`config.mk`:
```
export PLATFORM = ihp-sg13g2
export DESIGN_NAME = uart_cmd_master
export DESIGN_NICKNAME = d
export VERILOG_FILES = /design/src/rtl/uart_pkg.sv /design/src/rtl/uart_rx_byte.sv /design/src/rtl/uart_cmd_master.sv
export SDC_FILE = /design/constraint.sdc
export NUM_CORES = 1
export LEC_CHECK = 0
export ABC_AREA = 1
export ABC_CLOCK_PERIOD_IN_PS = 2100
export BUFFER_PORTS_ARGS = -buffer_cell sg13g2_buf_2
export CAP_MARGIN = 25
export CORE_MARGIN = 20
export CORE_UTILIZATION = 44
export CTS_CLUSTER_SIZE = 6
export DETAILED_ROUTE_END_ITERATION = 7
export PLACE_DENSITY = 0.74
export SKIP_CTS_REPAIR_TIMING = 1
export SYNTH_ARGS = -nofsm -noshare
export SYNTH_HDL_FRONTEND = slang
export SYNTH_SLANG_ARGS = --single-unit
```
`constraint.sdc`:
```
create_clock -name clk -period 2.1 [get_ports clk]
set_input_delay 0.21 -clock clk [delete_from_list [all_inputs] [get_ports clk]]
set_output_delay 0.21 -clock clk [all_outputs]
set_load 0.02 [all_outputs]
```
`src/rtl/uart_pkg.sv`:
```
// uart_pkg: state encoding, error codes and frame constants for uart_cmd_master.
// Defining UART_PARITY_EN adds an odd-parity bit to every frame.
package uart_pkg;

   typedef enum logic [3:0] {
      IDLE,
      TX_START,
      TX_DATA,
      TX_PAR,
      TX_STOP,
      TX_GAP,
      RX_WAIT,
      RX_START,
      RX_DATA,
      RX_PAR,
      RX_STOP,
      DONE
   } state_t;

   localparam logic [1:0] ERR_NONE    = 2'd0;
   localparam logic [1:0] ERR_PARITY  = 2'd1;
   localparam logic [1:0] ERR_FRAME   = 2'd2;
   localparam logic [1:0] ERR_TIMEOUT = 2'd3;

   localparam int DATA_BITS  = 8;
`ifdef UART_PARITY_EN
   localparam int PAR_BITS   = 1;
`else
   localparam int PAR_BITS   = 0;
`endif

   localparam int BIT_CNT_W  = 3;
   localparam int BYTE_CNT_W = 3;

   function automatic logic odd_par(input logic [7:0] d);
      return ~(^d);
   endfunction

endpackage

```
`src/rtl/uart_rx_byte.sv`:
```
// uart_rx_byte: rx synchroniser, start-bit validation, bit-centre
// sampling and LSB-first byte shift for uart_cmd_master.
module uart_rx_byte
   import uart_pkg::*;
#(
   parameter int CLK_DIV = 434
) (
   input  logic                 clk,
   input  logic                 rst_n,
   input  logic                 rx,
   input  logic                 hunt,
   input  logic                 run,
   input  logic                 shift_en,
   output logic                 fall,
   output logic                 start_ok,
   output logic                 false_start,
   output logic                 bit_stb,
   output logic                 bit_val,
   output logic [DATA_BITS-1:0] data
);

   localparam int BW = $clog2(CLK_DIV);
   localparam logic [BW-1:0] FULL_LIM = BW'(CLK_DIV - 1);
   localparam logic [BW-1:0] HALF_LIM = BW'(CLK_DIV / 2 - 1);

   logic                 rx_s1_q, rx_s1_d;
   logic                 rx_s2_q, rx_s2_d;
   logic                 rx_prev_q, rx_prev_d;
   logic                 half_q, half_d;
   logic [BW-1:0]        cnt_q, cnt_d;
   logic [DATA_BITS-1:0] sh_q, sh_d;
   logic                 smp;

   // first strobe after a start edge lands mid start bit
   assign smp = run &&
      (cnt_q == (half_q ? HALF_LIM : FULL_LIM));

   assign fall        = hunt & rx_prev_q & ~rx_s2_q;
   assign start_ok    = smp & half_q & ~rx_s2_q;
   assign false_start = smp & half_q & rx_s2_q;
   assign bit_stb     = smp & ~half_q;
   assign bit_val     = rx_s2_q;
   assign data        = sh_q;

   always_comb begin
      rx_s1_d   = rx;
      rx_s2_d   = rx_s1_q;
      rx_prev_d = rx_s2_q;
      cnt_d     = cnt_q;
      half_d    = half_q;
      sh_d      = sh_q;
      if (!run) begin
         cnt_d  = '0;
         half_d = 1'b1;
      end else if (smp) begin
         cnt_d  = '0;
         half_d = 1'b0;
      end else begin
         cnt_d  = cnt_q + BW'(1);
      end
      if (bit_stb && shift_en)
         sh_d = {rx_s2_q, sh_q[DATA_BITS-1:1]};
   end

   always_ff @(posedge clk or negedge rst_n) begin
      if (!rst_n) begin
         rx_s1_q   <= 1'b1;
         rx_s2_q   <= 1'b1;
         rx_prev_q <= 1'b1;
         half_q    <= 1'b1;
         cnt_q     <= '0;
         sh_q      <= '0;
      end else begin
         rx_s1_q   <= rx_s1_d;
         rx_s2_q   <= rx_s2_d;
         rx_prev_q <= rx_prev_d;
         half_q    <= half_d;
         cnt_q     <= cnt_d;
         sh_q      <= sh_d;
      end
   end

endmodule

```
`src/rtl/uart_cmd_master.sv`:
```
// uart_cmd_master: sends a command word over UART, optionally reads a reply.
// Build option UART_PARITY_EN (via uart_pkg) enables odd parity on all frames.
module uart_cmd_master
   import uart_pkg::*;
#(
   parameter int CLK_DIV    = 434,
   parameter int CMD_WIDTH  = 16,
   parameter int RD_WIDTH   = 8,
   parameter int GAP_CYCLES = 100,
   parameter int RX_TIMEOUT = 32
) (
   input  logic                 clk,
   input  logic                 rst_n,
   input  logic [CMD_WIDTH-1:0] cmd_in,
   input  logic                 cmd_vld,
   output logic                 cmd_rdy,
   input  logic                 rx,
   output logic                 tx,
   output logic [RD_WIDTH-1:0]  rd_data,
   output logic                 rd_vld,
   output logic                 err,
   output logic [1:0]           err_code
);

   localparam int BW = $clog2(CLK_DIV);
   localparam int GW = (GAP_CYCLES > 0) ?
                       $clog2(GAP_CYCLES + 1) : 1;
   localparam int TMO = RX_TIMEOUT * CLK_DIV;
   localparam int TW = $clog2(TMO);
   localparam int TX_BYTES = CMD_WIDTH / 8;
   localparam int RX_BYTES = RD_WIDTH / 8;

   localparam logic [BW-1:0] BAUD_LAST = BW'(CLK_DIV - 1);
   localparam logic [GW-1:0] GAP_LAST  = GW'(GAP_CYCLES - 1);
   localparam logic [TW-1:0] TMO_LAST  = TW'(TMO - 1);
   localparam logic [BIT_CNT_W-1:0] BIT_LAST =
      BIT_CNT_W'(DATA_BITS - 1);
   localparam logic [BYTE_CNT_W-1:0] TXB_LAST =
      BYTE_CNT_W'(TX_BYTES - 1);
   localparam logic [BYTE_CNT_W-1:0] RXB_LAST =
      BYTE_CNT_W'(RX_BYTES - 1);

   state_t                state_q, state_d;
   logic [BW-1:0]         baud_q, baud_d;
   logic [BIT_CNT_W-1:0]  bit_q, bit_d;
   logic [GW-1:0]         gap_q, gap_d;
   logic [TW-1:0]         tmo_q, tmo_d;
   logic [BYTE_CNT_W-1:0] txb_q, txb_d;
   logic [BYTE_CNT_W-1:0] rxb_q, rxb_d;
   logic [CMD_WIDTH-1:0]  cmd_q, cmd_d;
   logic                  wr_q, wr_d;
   logic [RD_WIDTH-1:0]   rsh_q, rsh_d;
   logic [RD_WIDTH-1:0]   rd_data_q, rd_data_d;
   logic                  rd_vld_q, rd_vld_d;
   logic                  err_q, err_d;
   logic [1:0]            ec_q, ec_d;
   logic                  cmd_rdy_q, cmd_rdy_d;
   logic                  tx_q, tx_d;

   logic                  baud_end;
   logic                  frame_done;
   logic [7:0]            tx_byte;

   logic                  rx_hunt, rx_run, rx_shift;
   logic                  rx_fall, rx_start_ok, rx_false;
   logic                  rx_stb, rx_bit;
   logic [DATA_BITS-1:0]  rx_data;

   assign rx_hunt  = (state_q == RX_WAIT);
   assign rx_shift = (state_q == RX_DATA);
   assign rx_run   = (state_q == RX_START) ||
                     (state_q == RX_DATA)  ||
                     (state_q == RX_PAR)   ||
                     (state_q == RX_STOP);

   uart_rx_byte #(
      .CLK_DIV (CLK_DIV)
   ) u_rx (
      .clk         (clk),
      .rst_n       (rst_n),
      .rx          (rx),
      .hunt        (rx_hunt),
      .run         (rx_run),
      .shift_en    (rx_shift),
      .fall        (rx_fall),
      .start_ok    (rx_start_ok),
      .false_start (rx_false),
      .bit_stb     (rx_stb),
      .bit_val     (rx_bit),
      .data        (rx_data)
   );

   assign baud_end = (baud_q == BAUD_LAST);

   always_comb begin
      state_d    = state_q;
      baud_d     = baud_q;
      bit_d      = bit_q;
      gap_d      = gap_q;
      tmo_d      = tmo_q;
      txb_d      = txb_q;
      rxb_d      = rxb_q;
      cmd_d      = cmd_q;
      wr_d       = wr_q;
      rsh_d      = rsh_q;
      rd_data_d  = rd_data_q;
      ec_d       = ec_q;
      err_d      = 1'b0;
      frame_done = 1'b0;

      unique case (state_q)
         IDLE: begin
            if (cmd_vld && cmd_rdy_q) begin
               cmd_d   = cmd_in;
               wr_d    = cmd_in[CMD_WIDTH-1];
               txb_d   = '0;
               baud_d  = '0;
               state_d = TX_START;
            end
         end
         TX_START: begin
            if (baud_end) begin
               baud_d  = '0;
               bit_d   = '0;
               state_d = TX_DATA;
            end else begin
               baud_d  = baud_q + BW'(1);
            end
         end
         TX_DATA: begin
            if (baud_end) begin
               baud_d = '0;
               if (bit_q == BIT_LAST)
                  state_d = (PAR_BITS != 0) ? TX_PAR : TX_STOP;
               else
                  bit_d = bit_q + BIT_CNT_W'(1);
            end else begin
               baud_d = baud_q + BW'(1);
            end
         end
         TX_PAR: begin
            if (baud_end) begin
               baud_d  = '0;
               state_d = TX_STOP;
            end else begin
               baud_d  = baud_q + BW'(1);
            end
         end
         TX_STOP: begin
            if (baud_end) begin
               baud_d = '0;
               gap_d  = '0;
               if (GAP_CYCLES > 0)
                  state_d = TX_GAP;
               else
                  frame_done = 1'b1;
            end else begin
               baud_d = baud_q + BW'(1);
            end
         end
         TX_GAP: begin
            if (gap_q == GAP_LAST)
               frame_done = 1'b1;
            else
               gap_d = gap_q + GW'(1);
         end
         RX_WAIT: begin
            if (rx_fall) begin
               state_d = RX_START;
            end else if (tmo_q == TMO_LAST) begin
               err_d   = 1'b1;
               ec_d    = ERR_TIMEOUT;
               state_d = IDLE;
            end else begin
               tmo_d   = tmo_q + TW'(1);
            end
         end
         RX_START: begin
            // a false start resumes waiting with the timer intact
            if (rx_start_ok) begin
               bit_d   = '0;
               state_d = RX_DATA;
            end else if (rx_false) begin
               state_d = RX_WAIT;
            end
         end
         RX_DATA: begin
            if (rx_stb) begin
               if (bit_q == BIT_LAST)
                  state_d = (PAR_BITS != 0) ? RX_PAR : RX_STOP;
               else
                  bit_d = bit_q + BIT_CNT_W'(1);
            end
         end
         RX_PAR: begin
            if (rx_stb) begin
               if (rx_bit != odd_par(rx_data)) begin
                  err_d   = 1'b1;
                  ec_d    = ERR_PARITY;
                  state_d = IDLE;
               end else begin
                  state_d = RX_STOP;
               end
            end
         end
         RX_STOP: begin
            if (rx_stb) begin
               if (!rx_bit) begin
                  err_d   = 1'b1;
                  ec_d    = ERR_FRAME;
                  state_d = IDLE;
               end else begin
                  rsh_d = (rsh_q << 8) | RD_WIDTH'(rx_data);
                  if (rxb_q == RXB_LAST) begin
                     rd_data_d = rsh_d;
                     state_d   = DONE;
                  end else begin
                     rxb_d   = rxb_q + BYTE_CNT_W'(1);
                     tmo_d   = '0;
                     state_d = RX_WAIT;
                  end
               end
            end
         end
         DONE: begin
            state_d = IDLE;
         end
         default: begin
            state_d = IDLE;
         end
      endcase

      if (frame_done) begin
         if (txb_q == TXB_LAST) begin
            if (wr_q) begin
               state_d = IDLE;
            end else begin
               tmo_d   = '0;
               rxb_d   = '0;
               state_d = RX_WAIT;
            end
         end else begin
            txb_d   = txb_q + BYTE_CNT_W'(1);
            cmd_d   = cmd_q << 8;
            state_d = TX_START;
         end
      end

      // outputs are registered from next-state so they track state_q
      rd_vld_d  = (state_d == DONE);
      cmd_rdy_d = (state_d == IDLE);
      tx_byte   = cmd_d[CMD_WIDTH-1 -: 8];
      unique case (state_d)
         TX_START: tx_d = 1'b0;
         TX_DATA:  tx_d = tx_byte[bit_d];
         TX_PAR:   tx_d = odd_par(tx_byte);
         default:  tx_d = 1'b1;
      endcase
   end

   always_ff @(posedge clk or negedge rst_n) begin
      if (!rst_n) begin
         state_q   <= IDLE;
         baud_q    <= '0;
         bit_q     <= '0;
         gap_q     <= '0;
         tmo_q     <= '0;
         txb_q     <= '0;
         rxb_q     <= '0;
         cmd_q     <= '0;
         wr_q      <= 1'b0;
         rsh_q     <= '0;
         rd_data_q <= '0;
         rd_vld_q  <= 1'b0;
         err_q     <= 1'b0;
         ec_q      <= ERR_NONE;
         cmd_rdy_q <= 1'b0;
         tx_q      <= 1'b1;
      end else begin
         state_q   <= state_d;
         baud_q    <= baud_d;
         bit_q     <= bit_d;
         gap_q     <= gap_d;
         tmo_q     <= tmo_d;
         txb_q     <= txb_d;
         rxb_q     <= rxb_d;
         cmd_q     <= cmd_d;
         wr_q      <= wr_d;
         rsh_q     <= rsh_d;
         rd_data_q <= rd_data_d;
         rd_vld_q  <= rd_vld_d;
         err_q     <= err_d;
         ec_q      <= ec_d;
         cmd_rdy_q <= cmd_rdy_d;
         tx_q      <= tx_d;
      end
   end

   assign cmd_rdy  = cmd_rdy_q;
   assign tx       = tx_q;
   assign rd_data  = rd_data_q;
   assign rd_vld   = rd_vld_q;
   assign err      = err_q;
   assign err_code = ec_q;

endmodule

```
Yosys cells after proc, flatten, opt, wreduce, memory -nomap -nowiden
Index checks and enable logic that the tools add are counted.
- bits in registers: 95
- input port bits: 20
- word-level logic and storage cells: 171
- reductions and logical operators: 20
- muxes and demuxes: 81
- bitwise operators: 10
- add/subtract/negate cells: 7
- equality and inequality tests: 31
- $lt $le $gt $ge: 1
- operators by type and width (cell ; count):
    $mux W14 ; 8
    $mux W4 ; 19
    $mux W16 ; 4
    $mux W3 ; 17
    $mux W9 ; 5
    $pmux W4 S11 ; 1
    $pmux W14 S2 ; 1
    $add A9 B1 Y9 const B ; 2
    $pmux W9 S2 ; 1
    $eq A4 B2 Y1 const B ; 4
    $eq A4 B3 Y1 const B ; 4
    $eq A4 B4 Y1 const B ; 4
    $reduce_xor A8 Y1 ; 2
    $add A14 B1 Y14 const B ; 1
    $eq A14 B14 Y1 const B ; 1
    $mux W7 ; 2
    $ne A2 B2 Y1 const B ; 7
    $pmux W7 S2 ; 1
    $mux W2 ; 6
    $pmux W3 S4 ; 1
    $mux W1 ; 11
    $add A3 B1 Y3 const B ; 3
    $eq A9 B9 Y1 ; 1
    $eq A9 B9 Y1 const B ; 1
    24 further kinds ; 43

Longest topological paths before layout
- depth after elaboration: 13
- depth in mapped cells: 18
- depth with buffers taken out: 18

Hierarchy
Synthesis repeated with hierarchy kept, for this count alone.
- cell total of the unflattened synthesis: 704
- area, all modules: 9884.7 um^2
- modules (own cells, without submodules) (module ; instances ; area an instance (um^2) ; cells an instance):
    uart_cmd_master ; 1 ; 8139.2 ; 597
    uart_rx_byte ; 1 ; 1745.5 ; 107

Least setup slack after synthesis
Ideal clock, no wire load.
- kind: register -> register
- from: register state_q[2]
- to: register tx_q (netlist: tx)
- arrival: 1362 ps
- slack: 618 ps
- setup time: 120 ps
- required time: 1980 ps
- clock period less this slack: 1482 ps
- cell stages (with the launch flop): 17
- buffers on the path: 2
- cell sequence: dfrbpq_1 > inv_2 > nor2_2 > nand2_2 > nor2_2 > nand3_1 > buf_4 > buf_8 > nand2_1 > nand2_1 > xor2_1 > nand2_1 > nand2_1 > nor2_1 > nor2_1 > a21oi_1 > nor2b_1
- RTL lines (what ; RTL line ; text):
    from (decl) ; uart_cmd_master.sv:43 ; state_t state_q, state_d;
    from (signal assigned) ; uart_cmd_master.sv:280 ; state_q <= state_d;
    $logic_not A4 Y1 ; uart_cmd_master.sv:111 ; unique case (state_q)
    $mux W16 ; uart_cmd_master.sv:111 ;
    $mux W16 ; uart_cmd_master.sv:234 ; if (txb_q == TXB_LAST) begin
    $mux W16 * ; uart_cmd_master.sv:233 ; if (frame_done) begin
    via cmd_d[14] ; uart_cmd_master.sv:50 ; logic [CMD_WIDTH-1:0] cmd_q, cmd_d;
    $bmux W1 S3 / $reduce_xor A8 Y1 (equally long branches) ; uart_cmd_master.sv:255, uart_pkg.sv:36 ;
    $mux W1 (implied by the code) / $not A1 Y1 (equally long branches) ; uart_cmd_master.sv:255, uart_pkg.sv:36 ;
    $pmux W1 S3 * ; uart_cmd_master.sv:253 ; unique case (state_d)
    to (signal assigned) ; uart_cmd_master.sv:295 ; tx_q <= tx_d;
    to (decl) ; uart_cmd_master.sv:58 ; logic tx_q, tx_d;
The timed path passes the listed nets; every way through them passes the cells marked *. The select of a mux whose other input is x is not followed.
A chain may end at the register's enable or synchronous reset.

Worst setup path in the final report
Same ends and word-level chain as after synthesis.

==> results.json <==
{
  "wl_mm": 15.5,
  "cts_sinks": 95,
  "die-width_um": 188,
  "avgSynthCellArea_um2": 13.7,
  "fp.dieArea_um2": 35200,
  "slowest_stage": "nand3_1",
  "synth_area_leaders": "dfrbpq_1, nand2_1, inv_1, nor2_1, o21ai_1",
  "synth_nets": 718,
  "hold_violations": 0,
  "tns_ns": 0,
  "fin_nets": 790,
  "grt_overflow": 0,
  "row_count": 38,
  "critPathKind": "reg2reg",
  "cp_slowest_stage_delay_ns": 0.30,
  "path_cells": "inv_2, nor2_2, nand2_2, nor2_2, nand3_1, buf_1, nand2_1, nand2_2, xor2_1, nand2_1, nand2_1, nand2_1, nand2_1, nor2_1, a21oi_1, nor2b_1",
  "cp-end-kind": "register",
  "drv_cap": 0,
  "clockRootBuffer": "buf_8",
  "yosys_warnings": 1,
  "dr.pass1.iters": 4,
  "vias": 4431,
  "drt-initial-drc-count": 222,
  "setup_viol": 0,
  "r2r-start": "state_q[2]",
  "initial_utilization_pct": 45.3,
  "place_inst": 751,
  "drive_above_1_share_pct": 11.6,
  "utilization_pct": 50.7,
  "grtUsageTotal_pct": 6.11,
  "yosysTopAreaCell": "dfrbpq_1",
  "drv_fanout": 1,
  "cp_max_fo": 7,
  "worstPathArrival_ns": 2.03,
  "grt_pass1_wl_mm": 25.9,
  "hold-path-cell-count": 2,
  "io_pins": 34,
  "power_density_nw_per_um2": 384,
  "period_share_pct": 88.0,
  "final_antenna_net_count": 0,
  "power.leakage_nw": 695,
  "cp_num_buf_inv": 2,
  "via_per_inst": 5.76,
  "holdCritStartpoint": "rx",
  "r2r_cells": 16,
  "yosysTopAreaCellShare_pct": 48.5,
  "start_kind": "register",
  "synthToLayoutAreaGrowth_pct": 11.9,
  "fin_hold_ws_ns": 0.0171,
  "worst_slew_pin_slew_ns": 0.402,
  "grt_max_degree": 17,
  "status": "finished with violations",
  "numPortBuffers": 33,
  "hold_class": "in2reg",
  "cts_tree": "done",
  "instances_no_fill": 769,
  "peakVddDrop_mv": 15.9,
  "power.total_mw": 4.12,
  "worstReg2RegEnd": "tx",
  "synth_cells": 698,
  "critical_path_depth": 16,
  "antenna_found_initial": 0,
  "wl_per_cell_um": 20.1,
  "min_period_ns": 1.85,
  "fmax_mhz": 541,
  "yosysSeqAreaShare_pct": 48.5,
  "ys.flop_type": "dfrbpq_1",
  "die_y_um": 188,
  "n_fill_cell": 1272,
  "num_antenna_cells": 0,
  "clockBufferDepth": 2,
  "worstHoldEndpoint": "u_rx.rx_s1_q",
  "synth.distinct_cells": 31,
  "clock_latency_ns": 0.30,
  "htreeDepth": 4,
  "r2r_setup_slack_ns": 0.25,
  "route.detailed.drc": 0,
  "dp_hpwl_mm": 12.1,
  "failed_checks": "max-fanout violations",
  "netlist_area_um2": 9590,
  "clk_pin_slew_worst_paths_ns": 0.03,
  "nWellTaps": 0,
  "cts_buffers": 17,
  "rsz0062_at_grt": "false",
  "first_global_vias": 4548,
  "cp_common_cell": "nand2_1",
  "relSlewSlack_pct": 84.0,
  "cp_top_family": "simple AND/OR/NAND/NOR gates",
  "gp_congestion": 0.505,
  "fin_skew_ns": 0.0170,
  "drv_slew": 0,
  "core_area_um2": 21200,
  "ys_ff_latch": 95,
  "required_ns": 2.28
}
-- stage by stage --
step	setup WS, ns	cell area (um^2)
global placement	0.349	9980
detailed placement	0.286	9980
global route	0.0506	10700
CTS	0.269	10700
finish	0.253	10700
floorplan	0.618	9590
-- worst max-delay path by stage --
stage	to	from
6_report	tx	state_q[2]
5_1_grt	tx	state_q[2]
4_1_cts	tx	state_q[2]
3_5_place_dp	tx	state_q[2]
3_3_place_gp	tx	state_q[0]
2_1_floorplan	tx	state_q[2]
-- per-layer routing --
| layer | vias to the layer above | wire length [um] | global-route usage, % |
|---|---|---|---|
| Metal1 | 2447 | - | - |
| Metal2 | 1937 | 8250 | 15.0 |
| Metal3 | 45 | 6930 | 9.96 |
| Metal4 | 2 | 275 | 0 |
| Metal5 | - | 22 | 0 |
-- state kept, by name (all words and copies together), names as in the netlist, 4 cells and up --
register	cells
u_rx.data	8
baud_q	9
rd_data	8
cmd_q	16
state_q	4
tmo_q	14
u_rx.cnt_q	9
gap_q	7
-- synth_stat cells (2+ instances only) --
cell and n:
a21oi_1 42, a21oi_2 2, a22oi_1 9, buf_1 8, buf_4 2, buf_8 3, dfrbpq_1 95, inv_1 108
inv_2 4, nand2_1 142, nand2_2 21, nand2b_1 8, nand3_1 37, nand4_1 7, nor2_1 79, nor2_2 9
nor2b_1 11, nor3_1 31, nor4_1 4, o21ai_1 49, xnor2_1 11, xor2_1 7
-- layout make-up --
type / count / area, um^2 / area share, %
multi-input combinational: 477 / 4160 / 38.7
clock buffer: 17 / 749 / 6.98
inverter: 112 / 617 / 5.75
sequential: 95 / 4650 / 43.4
clock inverter: 1 / 5.44 / 0.0507
timing repair buffer: 67 / 552 / 5.14
-- report_power, final --
| group | internal [mW] | total [mW] | switching, mW |
|---|---|---|---|
| Sequential | 2.40 | 2.41 | 0.000680 |
| Combinational | 0.0148 | 0.0458 | 0.0309 |
| Clock | 1.14 | 1.67 | 0.527 |
| Total | 3.56 | 4.12 | 0.559 |
-- cell families (layout without fill, tap and decap cells) --
group,Yosys count,after routing,synth area share (%)
compound gates,104,104,10.2
xor+xnor,18,18,2.72
buf+inv,126,197,8.17
flops,95,95,48.5
mux,1,1,0.189
simple gates,354,354,30.2
-- layout by cell type, fill, tap and decap left out, types with 8 or more instances in the layout --
cell,instances
o21ai_1,49
xnor2_1,11
inv_1,109
nand2b_1,8
buf_16,16
nand2_1,142
nand2_2,21
nor2_1,79
dfrbpq_1,95
buf_1,31
buf_2,36
nor3_1,31
nor2b_1,11
a21oi_1,42
a22oi_1,9
nand3_1,37
nor2_2,9
Power figures use the tool's default switching activity.
